### config.mk
export PLATFORM = asap7
export DESIGN_NAME = mul_seq
export DESIGN_NICKNAME = d
export VERILOG_FILES = /design/src/rtl/mul_seq.sv
export SDC_FILE = /design/constraint.sdc
export NUM_CORES = 1
export LEC_CHECK = 0
export BUFFER_PORTS_ARGS = -buffer_cell BUFx2_ASAP7_75t_R
export CORE_MARGIN = 1
export CORE_UTILIZATION = 25
export CORNER = TC
export CTS_CLUSTER_DIAMETER = 20
export DETAILED_ROUTE_END_ITERATION = 6
export GPL_ROUTABILITY_DRIVEN = 0
export GPL_TIMING_DRIVEN = 0
export MAX_ROUTING_LAYER = M5
export PLACE_DENSITY = 0.55
export SYNTH_ARGS = -nofsm -noshare
export SYNTH_HDL_FRONTEND = slang
export SYNTH_SLANG_ARGS = --single-unit
### constraint.sdc
# times in ps, capacitances in fF
create_clock -name clk -period 218 [get_ports clk]
set_input_delay 43.6 -clock clk [delete_from_list [all_inputs] [get_ports clk]]
set_output_delay 43.6 -clock clk [all_outputs]
set_load 5 [all_outputs]
### src/rtl/mul_seq.sv
// mul_seq: 32x32 shift-and-add multiplier, low 32 bits of the product.
// Drives the shared adder (adder_a/adder_b) and registers adder_sum each RUN cycle.
//
// Ports:
//   clk, reset_n          clock, async active-low reset
//   in_valid/in_ready     operand handshake (op_a multiplicand, op_b multiplier)
//   abort                 synchronous cancel back to IDLE
//   out_valid/out_ready   result handshake, result = low 32 bits of op_a*op_b
//   adder_a/adder_b       operands to the external adder
//   adder_sum             combinational sum returned by the adder
module mul_seq (
   input  logic        clk,
   input  logic        reset_n,
   input  logic        in_valid,
   output logic        in_ready,
   input  logic [31:0] op_a,
   input  logic [31:0] op_b,
   input  logic        abort,
   output logic        out_valid,
   input  logic        out_ready,
   output logic [31:0] result,
   output logic [31:0] adder_a,
   output logic [31:0] adder_b,
   input  logic [31:0] adder_sum
);

   typedef enum logic [1:0] {
      IDLE = 2'd0,
      RUN  = 2'd1,
      DONE = 2'd2
   } state_t;

   state_t      state_q, state_d;
   logic [31:0] acc_q, acc_d;
   logic [31:0] mcand_q, mcand_d;
   logic [31:0] mplier_q, mplier_d;

   always_ff @(posedge clk or negedge reset_n) begin
      if (!reset_n) begin
         state_q  <= IDLE;
         acc_q    <= '0;
         mcand_q  <= '0;
         mplier_q <= '0;
      end else begin
         state_q  <= state_d;
         acc_q    <= acc_d;
         mcand_q  <= mcand_d;
         mplier_q <= mplier_d;
      end
   end

   always_comb begin
      state_d   = state_q;
      acc_d     = acc_q;
      mcand_d   = mcand_q;
      mplier_d  = mplier_q;
      in_ready  = 1'b0;
      out_valid = 1'b0;
      adder_b   = '0;
      case (state_q)
         IDLE: begin
            in_ready = 1'b1;
            if (in_valid) begin
               mcand_d  = op_a;
               mplier_d = op_b;
               acc_d    = '0;
               state_d  = RUN;
            end
         end
         RUN: begin
            if (mplier_q[0])
               adder_b = mcand_q;
            acc_d    = adder_sum;
            mcand_d  = mcand_q << 1;
            mplier_d = mplier_q >> 1;
            // last RUN cycle once no set multiplier bits remain above bit 0
            if (mplier_q[31:1] == 31'd0)
               state_d = DONE;
         end
         DONE: begin
            out_valid = 1'b1;
            if (out_ready)
               state_d = IDLE;
         end
         default: begin
            state_d = IDLE;
         end
      endcase
      // cancel wins over any handshake and drops a pending result
      if (abort) begin
         state_d = IDLE;
         acc_d   = '0;
      end
   end

   assign adder_a = acc_q;
   assign result  = acc_q;

endmodule

==> results by group, run 1 <==
Routing
  • DR vias: between 6000 and 7000
  • DR WL M3: 1.06 mm
  • Wire length on M4: around 170 um
  • Post-DR wirelength/cell: 2.19 um
  • DRT iter0 DRCs: 169
  • Routed Antenna Nets: 0
  • Number of remaining DRC errors: 0
  • DRT M2 WL: 994 um
  • Vias per std cell: 6.41
  • DRT Pass-1 Iters: 4
  • Routed WL: ~2.4 mm

Timing
  • Period utilization: 155%
  • Worst slew margin: 57.8%
  • Worst Skew: 6.32 ps
  • Setup TNS: -8565 ps
  • Hold slack final: between 4 and 5 ps
  • Min Tclk post-route: about 340 ps
  • Worst Max-Slew Pin Slew: 135 ps
  • Fmax: about 3000 MHz
  • Number of hold violations in the final report: 0
  • Slew Viols, Final: 0
  • RSZ-0062 raised after global routing: true
  • Final setup violation count: 166
  • Setup WS post-layout: -120 ps

Final layout
  • Multi-input logic area: 31.3 sq um
  • P&R area growth vs syn: 63.0%
  • Fin nets: roughly 1000
  • Fillers: between 1000 and 1500
  • Share of layout cells above drive strength 1: between 50 and 60%
  • # diodes: 0
  • Register area: about 37 sq um
  • Final non-filler cell total: about 1100
  • Post-route cell area: 125 sq um

Clock tree
  • Worst-path clk slew: 36 ps
  • CTS tree: done
  • CTS buffer count: 9
  • Clock Sinks: about 100
  • Root Driver: BUFx4
  • Clock Latency Late Sink: just over 70 ps
  • H-tree Lvls: 3
  • Bufs on Longest Clock Path: 2

Logic synthesis
  • Syn Inst Count: 551
  • Flops & latches, synth: just under 100
  • Post-synthesis sequential area ratio: approximately 48%
  • Distinct cells, synth: 19
  • Synthesized cell area: 77.0 sq um
  • Yosys warning count: 1
  • Syn_area_per_cell: between 0.1 and 0.15 sq um

Placement
  • Port bufs: 198
  • Cell Area, Placed: approximately 100 sq um
  • Dpl cells: approximately 1000
  • DP HPWL: between 1.5 and 2 mm

Worst hold path
  • Hold path cells: 4
  • Hold WC Path Type: in -> reg

Global routing
  • Largest net degree at the start of global routing: 39
  • Vias in the first global route: between 6000 and 7000
  • Total track usage: under 10%
  • Total gr overflow: 0
  • First-pass GRT wire length: 3.55 mm

Power
  • Maximum VDD drop: 3.45 mV
  • Total Power: around 0.0014 W
  • Power per standard cell area: 10800 mW/mm^2
  • Lkg Pwr: ~120 nW

Critical path
  • Crit. End Element: output pin
  • Path depth of the worst reg2reg path: 9
  • CP startpoint kind: flip-flop
  • Crit path DAT: around 290 ps
  • CP required: 174 ps
  • Worst-path maximum fanout: 8
  • Worst setup path class: reg -> out

Flow run
  • Max-cap check violation count: 0

Floorplan
  • Starting density of the core: roughly a quarter
  • Die footprint: 382 sq um
  • Core Area: approximately 300 sq um
  • Die X: roughly 20 um
  • Rows: 64
  • DIE HEIGHT: slightly below 20 um
  • IO Pins: just under 200

Status
  • Failing checks: setup timing
  • Status: complete, but fails checks
## report_power, final
| part | switching [W] | total, W | internal, W |
|---|---|---|---|
| logic | 0.000233 | 0.000499 | 0.000266 |
| clock network | 0.000215 | 0.000312 | 0.0000967 |
| registers | 0.0000703 | 0.000549 | 0.000479 |
| total | 0.000519 | 0.00136 | 0.000841 |
## repair_timing
item	4_1_cts	5_1_grt
gates resized for setup	398	115
gates cloned	16	7
setup buffers	13	13
pin swaps	38	53
endpoints found under the hold margin	70	10
setup endpoints to repair	193	196
hold buffers	38	1
## metrics by stage
step                      util (%)  setup slack [ps]
after floorplan                  -             -35.6
after global placement        33.6             -72.8
after detailed placement      33.8             -72.1
after CTS                     39.8              -118
after global routing          41.5              -128
final                         41.5              -120
## metal layers
layer,track usage (%),vias up,share of wire (%)
M3,13.3,417,45
M1,-,2544,-
M5,2.91,0,5.4
M4,1.87,111,7.2
M6,-,0,0
M2,18.0,3821,42
M7,-,-,0
## cell usage in the layout (no fill, tap or decap), types with 34 or more instances in the layout
master / netlist / layout
BUFx2: 64 / 146
BUFx6f: 10 / 124
DFFASRHQNx1: 98 / 98
TIEHIx1: 1 / 98
INVx1: 98 / 70
OR3x1: 63 / 63
OA211x2: 62 / 62
AOI21x1: 62 / 62
BUFx3: 5 / 56
AO32x1: 34 / 34
## critical path, cell delays in order (launching register included)
cell and delay, ps:
DFFASRHQNx1 71, INVx2 13, BUFx6f 19, OR3x1 29, BUFx6f 27, BUFx12f 26, NOR2x2 12, BUFx6f 20
## area by class of cell
class                           instances  area share [%]
Sequential cell                        98            29.6
Timing Repair Buffer                  283            25.7
Multi-Input combinational cell        275            24.9
Buffer                                 77            7.82
Inverter                              100            3.88
Tie cell                               98            3.42
Tap cell                              128            2.97
Clock inverter                          7           0.930
Clock buffer                            9           0.732
## cells by family after synthesis
family                 Yosys count  share of synthesized area (%)
AO/OA/AOI/OAI                  161                           24.4
buffers and inverters          179                           14.2
flip-flops                      98                           48.3
other                            1                         0.0568
AND/OR/NAND/NOR                112                           13.1
## Yosys cell counts
library cell  number  area [sq um]
AND3x1             1        0.0875
OR3x1             63          5.51
INVx1             98          4.29
TIEHIx1            1        0.0437
BUFx3              5         0.437
OA211x2           62          7.23
AOI21x1           62          7.23
NOR2x1            32          2.80
AND2x2             5         0.437
BUFx2             64          4.67
DFFASRHQNx1       98          37.1
AO32x1            34          3.97
BUFx6f            10          1.46
AND5x1             4         0.467
OAI21x1            1         0.117
NOR3x1             1         0.160
OA21x2             2         0.204
INVx2              2         0.117
AND4x1             6         0.612
## sequential cells by signal (all words and copies together) (netlist names)
signal,cells
adder_a,32
mplier_q,32
state_q,2
mcand_q,32
## final timing paths
path,from,slack (ps),end
worst min-delay path,op_a[25],4,mcand_q[25]
worst min register to register,mplier_q[0],56,mplier_q[0]
worst max-delay path,state_q[1],-120,adder_b[15]
max in group asynchronous,reset_n,103,adder_a[28]
min in group asynchronous,reset_n,12,mplier_q[9]
worst max register to register,state_q[1],-61,mplier_q[23]
(Power assumes the default switching activity.)
==> inputs of run 2 (changes only) <==
PLACE_DENSITY = 0.54   (was 0.55)
clock period = 360 ps   (was 218 ps; I/O delays follow)
==> run 2 against run 1 <==
Effect of this change: the flow still finishes with violations (setup timing); utilization fell by 6.4 points; worst setup slack improved by 120 ps; global-route usage fell by 0.63 points; critical path depth fell by 1; total power fell by 44%; sequential share of layout area rose by 5.4 points; final cell count fell by 6.9%; via count fell by 6.0%; first-iteration DRC count fell by 20%; sequential cell count did not move; critical endpoint is now adder_b[9]; largest cell class is now flip-flops and latches; largest power group unchanged.
==> results by group, run 2 (synthesized netlist as in run 1, its figures left out) <==
Placement
  • DP HPWL: 1.67 mm
  • Dpl cells: 976
  • Cell Area, Placed: between 100 and 150 sq um
  • Port bufs: 198

Final layout
  • Util after Layout: 35.1%
  • Commonest non-fill, non-tap cell in the layout: BUFx2
  • P&R area growth vs syn: 37.9%
  • Fin nets: 969
  • Share of layout cells above drive strength 1: 44.8%
  • # diodes: 0
  • Most frequent cells in the layout: BUFx2, INVx1, DFFASRHQNx1, TIEHIx1, OR3x1
  • Final non-filler cell total: between 1000 and 1500
  • Post-route cell area: 106 sq um

Routing
  • Routed WL: between 2 and 2.5 mm
  • Post-DR wirelength/cell: between 2 and 2.5 um
  • Vias per std cell: between 6 and 7
  • Number of remaining DRC errors: 0
  • DRT iter0 DRCs: ~140
  • DRT Pass-1 Iters: 4
  • DR vias: between 6000 and 7000
  • Routed Antenna Nets: 0

Critical path
  • CP peak stage delay: roughly 70 ps
  • CP startpoint kind: flip-flop
  • CP delay by family, top: buffers and inverters
  • Crit path DAT: between 200 and 300 ps
  • Worst-path maximum fanout: 10
  • Crit path buf inv count: 4
  • CP max stage cell: DFFASRHQNx1
  • Crit. End Element: output pin
  • Crit path cell chain: BUFx6f -> OR3x1 -> BUFx6f -> BUFx12f -> NOR2x1 -> BUFx3
  • CP required: between 200 and 300 ps
  • Most frequent CP cell: BUFx6f
  • Worst setup path class: reg -> out

Timing
  • Final setup violation count: 23
  • Worst slew margin: about two thirds
  • Setup WS post-layout: -4.48 ps
  • Worst Max-Slew Pin Slew: 102 ps
  • Min Tclk post-route: around 360 ps
  • Worst Skew: about 5.5 ps
  • Number of hold violations in the final report: 0
  • Period utilization: 101%
  • Setup TNS: -55.3 ps
  • RSZ-0062 raised after global routing: true
  • Fmax: around 2700 MHz
  • Slew Viols, Final: 0

Clock tree
  • CTS buffer count: 9
  • H-tree Lvls: 3
  • CTS Hold Bufs: 0
  • Clock Sinks: 98
  • Worst-path clk slew: 33 ps
  • CTS tree: done
  • Root Driver: BUFx4
  • Clock Latency Late Sink: 69 ps
  • Bufs on Longest Clock Path: 2

Worst hold path
  • Hold WC Path Type: in -> async

Power
  • Lkg Pwr: slightly above 80 nW
  • Maximum VDD drop: a little over 2 mV
  • Power per standard cell area: ~7100 mW/mm^2
  • Total Power: ~0.00076 W

Floorplan
  • DIE HEIGHT: slightly below 20 um
  • Core Area: 302 sq um
  • IO Pins: roughly 200
  • Die X: between 15 and 20 um
  • Starting density of the core: 25.5%
  • Die footprint: between 300 and 400 sq um
  • Rows: 64

Global routing
  • First-pass GRT wire length: approximately 3.3 mm
  • Total track usage: 8.94%
  • Vias in the first global route: approximately 5800
  • Largest net degree at the start of global routing: 38
  • Total gr overflow: 0

Status
  • Failing checks: setup timing
  • Status: complete, but fails checks

Flow run
  • Max-cap check violation count: 0
-- run 2: path summary, 6_finish.rpt --
| kind | startpoint | end | slack (ps) | depth (start not counted) |
|---|---|---|---|---|
| max | state_q[0] | adder_b[9] | -4 | 6 |
| max in group asynchronous | reset_n | mplier_q[30] | 244 | 2 |
| min | reset_n | adder_a[16] | 8 | 1 |
| min reg2reg | mplier_q[0] | mplier_q[0] | 56 | 1 |
| max reg2reg | state_q[0] | mcand_q[23] | 82 | 8 |
| min in group clk | abort | state_q[0] | 13 | 2 |
-- run 2: repair_timing --
action,4_1_cts,5_1_grt
cloned,2,1
hold endpoints to repair,0,0
setup buffers,4,3
resized for setup,40,58
endpoints found under the setup margin,32,33
-- run 2: where the power goes --
part | switching (W) | internal, W | leakage, nW
Combinational | 0.000127 | 0.000114 | 62.0
Sequential | 0.0000386 | 0.000290 | 16.7
Clock | 0.000121 | 0.0000646 | 2.04
-- run 2: metrics by stage --
step	setup slack (ps)	hold WS (ps)
floorplan	65.5	50.8
global route	-16.3	4.19
finish	-4.48	7.60
global placement	30.8	57.4
detailed placement	30.6	58.0
CTS	-24.4	7.52
-- run 2: area by class of cell --
cell class,count,area (sq um)
fillers,1554,196
flip-flops and latches,98,37.1
multi-input cells,273,29.8
repair buffers,210,18.0
plain buffers,78,6.90
inverters,100,4.40
tie cells,98,4.29
well taps,128,3.73
clock buffers,10,1.09
clock inverters,6,0.802
-- run 2: metal layers --
metal	vias to the layer above	routed length (um)	global-route usage, %
M1	2392	-	-
M2	3600	964	17.3
M3	417	968	12.4
M4	69	195	2.37
M5	0	66	1.69
M6	0	0	-
M7	-	0	-
==> inputs of run 3 (changes only) <==
CTS_BUF_LIST = BUFx4_ASAP7_75t_R BUFx8_ASAP7_75t_R BUFx16f_ASAP7_75t_R   (was unset)
REMOVE_ABC_BUFFERS = 1   (was unset)
==> run 3 against run 2 <==
Effect of this change: the flow now finishes without violations; combinational power shrank 8%; cell area shrank 6.0%; fmax grew 3.1%; sequential cell count is the same; clock skew shrank 1.0 ps; die area is the same; count of clock-buffer cells in the layout grew 2; sequential power is essentially flat; wire length shrank 5.6%; total power shrank 4.0%; critical path type unchanged.
==> results by group, run 3 (synthesized netlist as in run 1, its figures left out) <==
Status
  • Status: complete, no violations

Clock tree
  • H-tree Lvls: 3
  • Worst-path clk slew: around 29 ps
  • CTS Hold Bufs: 0
  • Bufs on Longest Clock Path: 2
  • Clock Latency Late Sink: 67 ps
  • Clock Sinks: 98
  • CTS buffer count: 9
  • Root Driver: BUFx4
  • CTS tree: done

Floorplan
  • Die X: approximately 20 um
  • Starting density of the core: around 25%
  • DIE HEIGHT: slightly below 20 um
  • IO Pins: around 200
  • Rows: 64
  • Die footprint: between 300 and 400 sq um
  • Core Area: ~300 sq um

Final layout
  • Fillers: 1568
  • Most frequent cells in the layout: BUFx2, INVx1, DFFASRHQNx1, TIEHIx1
  • Share of layout cells above drive strength 1: between 30% and 40%
  • Final non-filler cell total: 939
  • Post-route cell area: about 100 sq um
  • # diodes: 0
  • Fin nets: just over 900
  • Commonest non-fill, non-tap cell in the layout: BUFx2
  • P&R area growth vs syn: 29.5%

Routing
  • DRT Pass-1 Iters: 3
  • Routed Antenna Nets: 0
  • Number of remaining DRC errors: 0
  • DR vias: approximately 6000
  • Vias per std cell: 6.53
  • DRT M2 WL: roughly 860 um
  • DR top layer: M5
  • DR WL M3: just over 900 um
  • Post-DR wirelength/cell: ~2.2 um
  • Wire length on M4: roughly 120 um
  • DRT iter0 DRCs: about 140
  • Routed WL: roughly 2.1 mm

Placement
  • Port bufs: approximately 200
  • Cell Area, Placed: ~96 sq um
  • Dpl cells: roughly 910
  • DP HPWL: roughly 1.4 mm

Timing
  • Period utilization: a little over nine tenths
  • RSZ-0062 raised after global routing: true
  • Worst Skew: roughly 4.5 ps
  • Min Tclk post-route: ~350 ps
  • Fmax: 2830 MHz
  • Worst slew margin: a little over a fifth
  • Setup TNS: 0 ps
  • Worst Max-Slew Pin Slew: 252 ps
  • Hold slack final: 13.4 ps
  • Slew Viols, Final: 0
  • Number of hold violations in the final report: 0
  • Final setup violation count: 0

Power
  • Lkg Pwr: between 70 and 80 nW
  • Maximum VDD drop: 1.25 mV
  • Total Power: 0.000725 W
  • Power per standard cell area: around 7300 mW/mm^2

Critical path
  • CP peak stage delay: slightly below 70 ps
  • CP max stage cell: DFFASRHQNx1
  • CP delay by family, top: buffers and inverters
  • CP startpoint kind: flip-flop
  • Crit path DAT: about 280 ps
  • Crit path buf inv count: 3
  • CP required: between 200 and 300 ps
  • Worst-path maximum fanout: 5
  • Crit. End Element: output pin
  • Crit path cell chain: BUFx6f -> OR3x2 -> BUFx3 -> NOR2x1 -> BUFx2
  • Worst setup path class: reg -> out

Global routing
  • Vias in the first global route: about 5900
  • Total track usage: ~8.4%
  • Largest net degree at the start of global routing: 63
  • Total gr overflow: 0
  • First-pass GRT wire length: about 3.1 mm

Flow run
  • Max-cap check violation count: 0

Worst hold path
  • Hold WC Path Type: in -> reg
==> run 3: cell types whose count changed in the layout (fill, tap and decap cells not counted), sizes merged <==
cell     previous run  this run
OA21                2         3
CKINVDC             1         0
BUF               298       236
==> run 3: report_power, final <==
part / switching, W / internal [W] / leakage, nW
clock network: 0.000107 / 0.0000708 / 1.82
logic: 0.000120 / 0.000102 / 51.7
registers: 0.0000357 / 0.000290 / 16.7
total: 0.000262 / 0.000463 / 70.3
==> run 3: repair_timing <==
action / CTS / global route
endpoints found under the hold margin: 0 / 0
setup endpoints to repair: 86 / 105
gates cloned: 2 / 1
setup buffers: 8 / 1
pin swaps: 1 / 2
gates resized for setup: 21 / 15
==> run 3: path summary, 6_finish.rpt <==
check	cells after the start	startpoint	to	slack (ps)
worst max register to register	8	state_q[0]	adder_a[26]	29
max in group asynchronous	2	reset_n	mcand_q[17]	249
worst min-delay path	2	abort	state_q[0]	13
worst max-delay path	5	state_q[0]	adder_b[26]	7
min in group asynchronous	1	reset_n	adder_a[13]	14
worst min register to register	1	mplier_q[0]	mplier_q[0]	57
==> run 3: layer usage <==
layer | GRT usage (%) | up-vias
M3 | 11.6 | 339
M2 | 15.2 | 3382
M4 | 1.38 | 140
M5 | 3.93 | 0
M6 | - | 0
M7 | - | -
M1 | - | 2271
==> run 3: layout make-up <==
type	instances	area, sq um	area share (%)
Tie cell	98	4.29	4.30
Sequential cell	98	37.1	37.3
Clock buffer	12	1.37	1.37
Multi-Input combinational cell	274	29.1	29.1
Clock inverter	3	0.175	0.175
Tap cell	128	3.73	3.74
Timing Repair inverter	2	0.175	0.175
Inverter	100	4.46	4.47
Timing Repair Buffer	224	19.3	19.4
==> run 3: per-stage QoR <==
stage,setup slack [ps],util (%)
after floorplan,-306,-
after global placement,-490,30.7
after detailed placement,-112,31.9
after CTS,0.0162,32.8
after global routing,-8.71,33.0
final,6.61,33.0
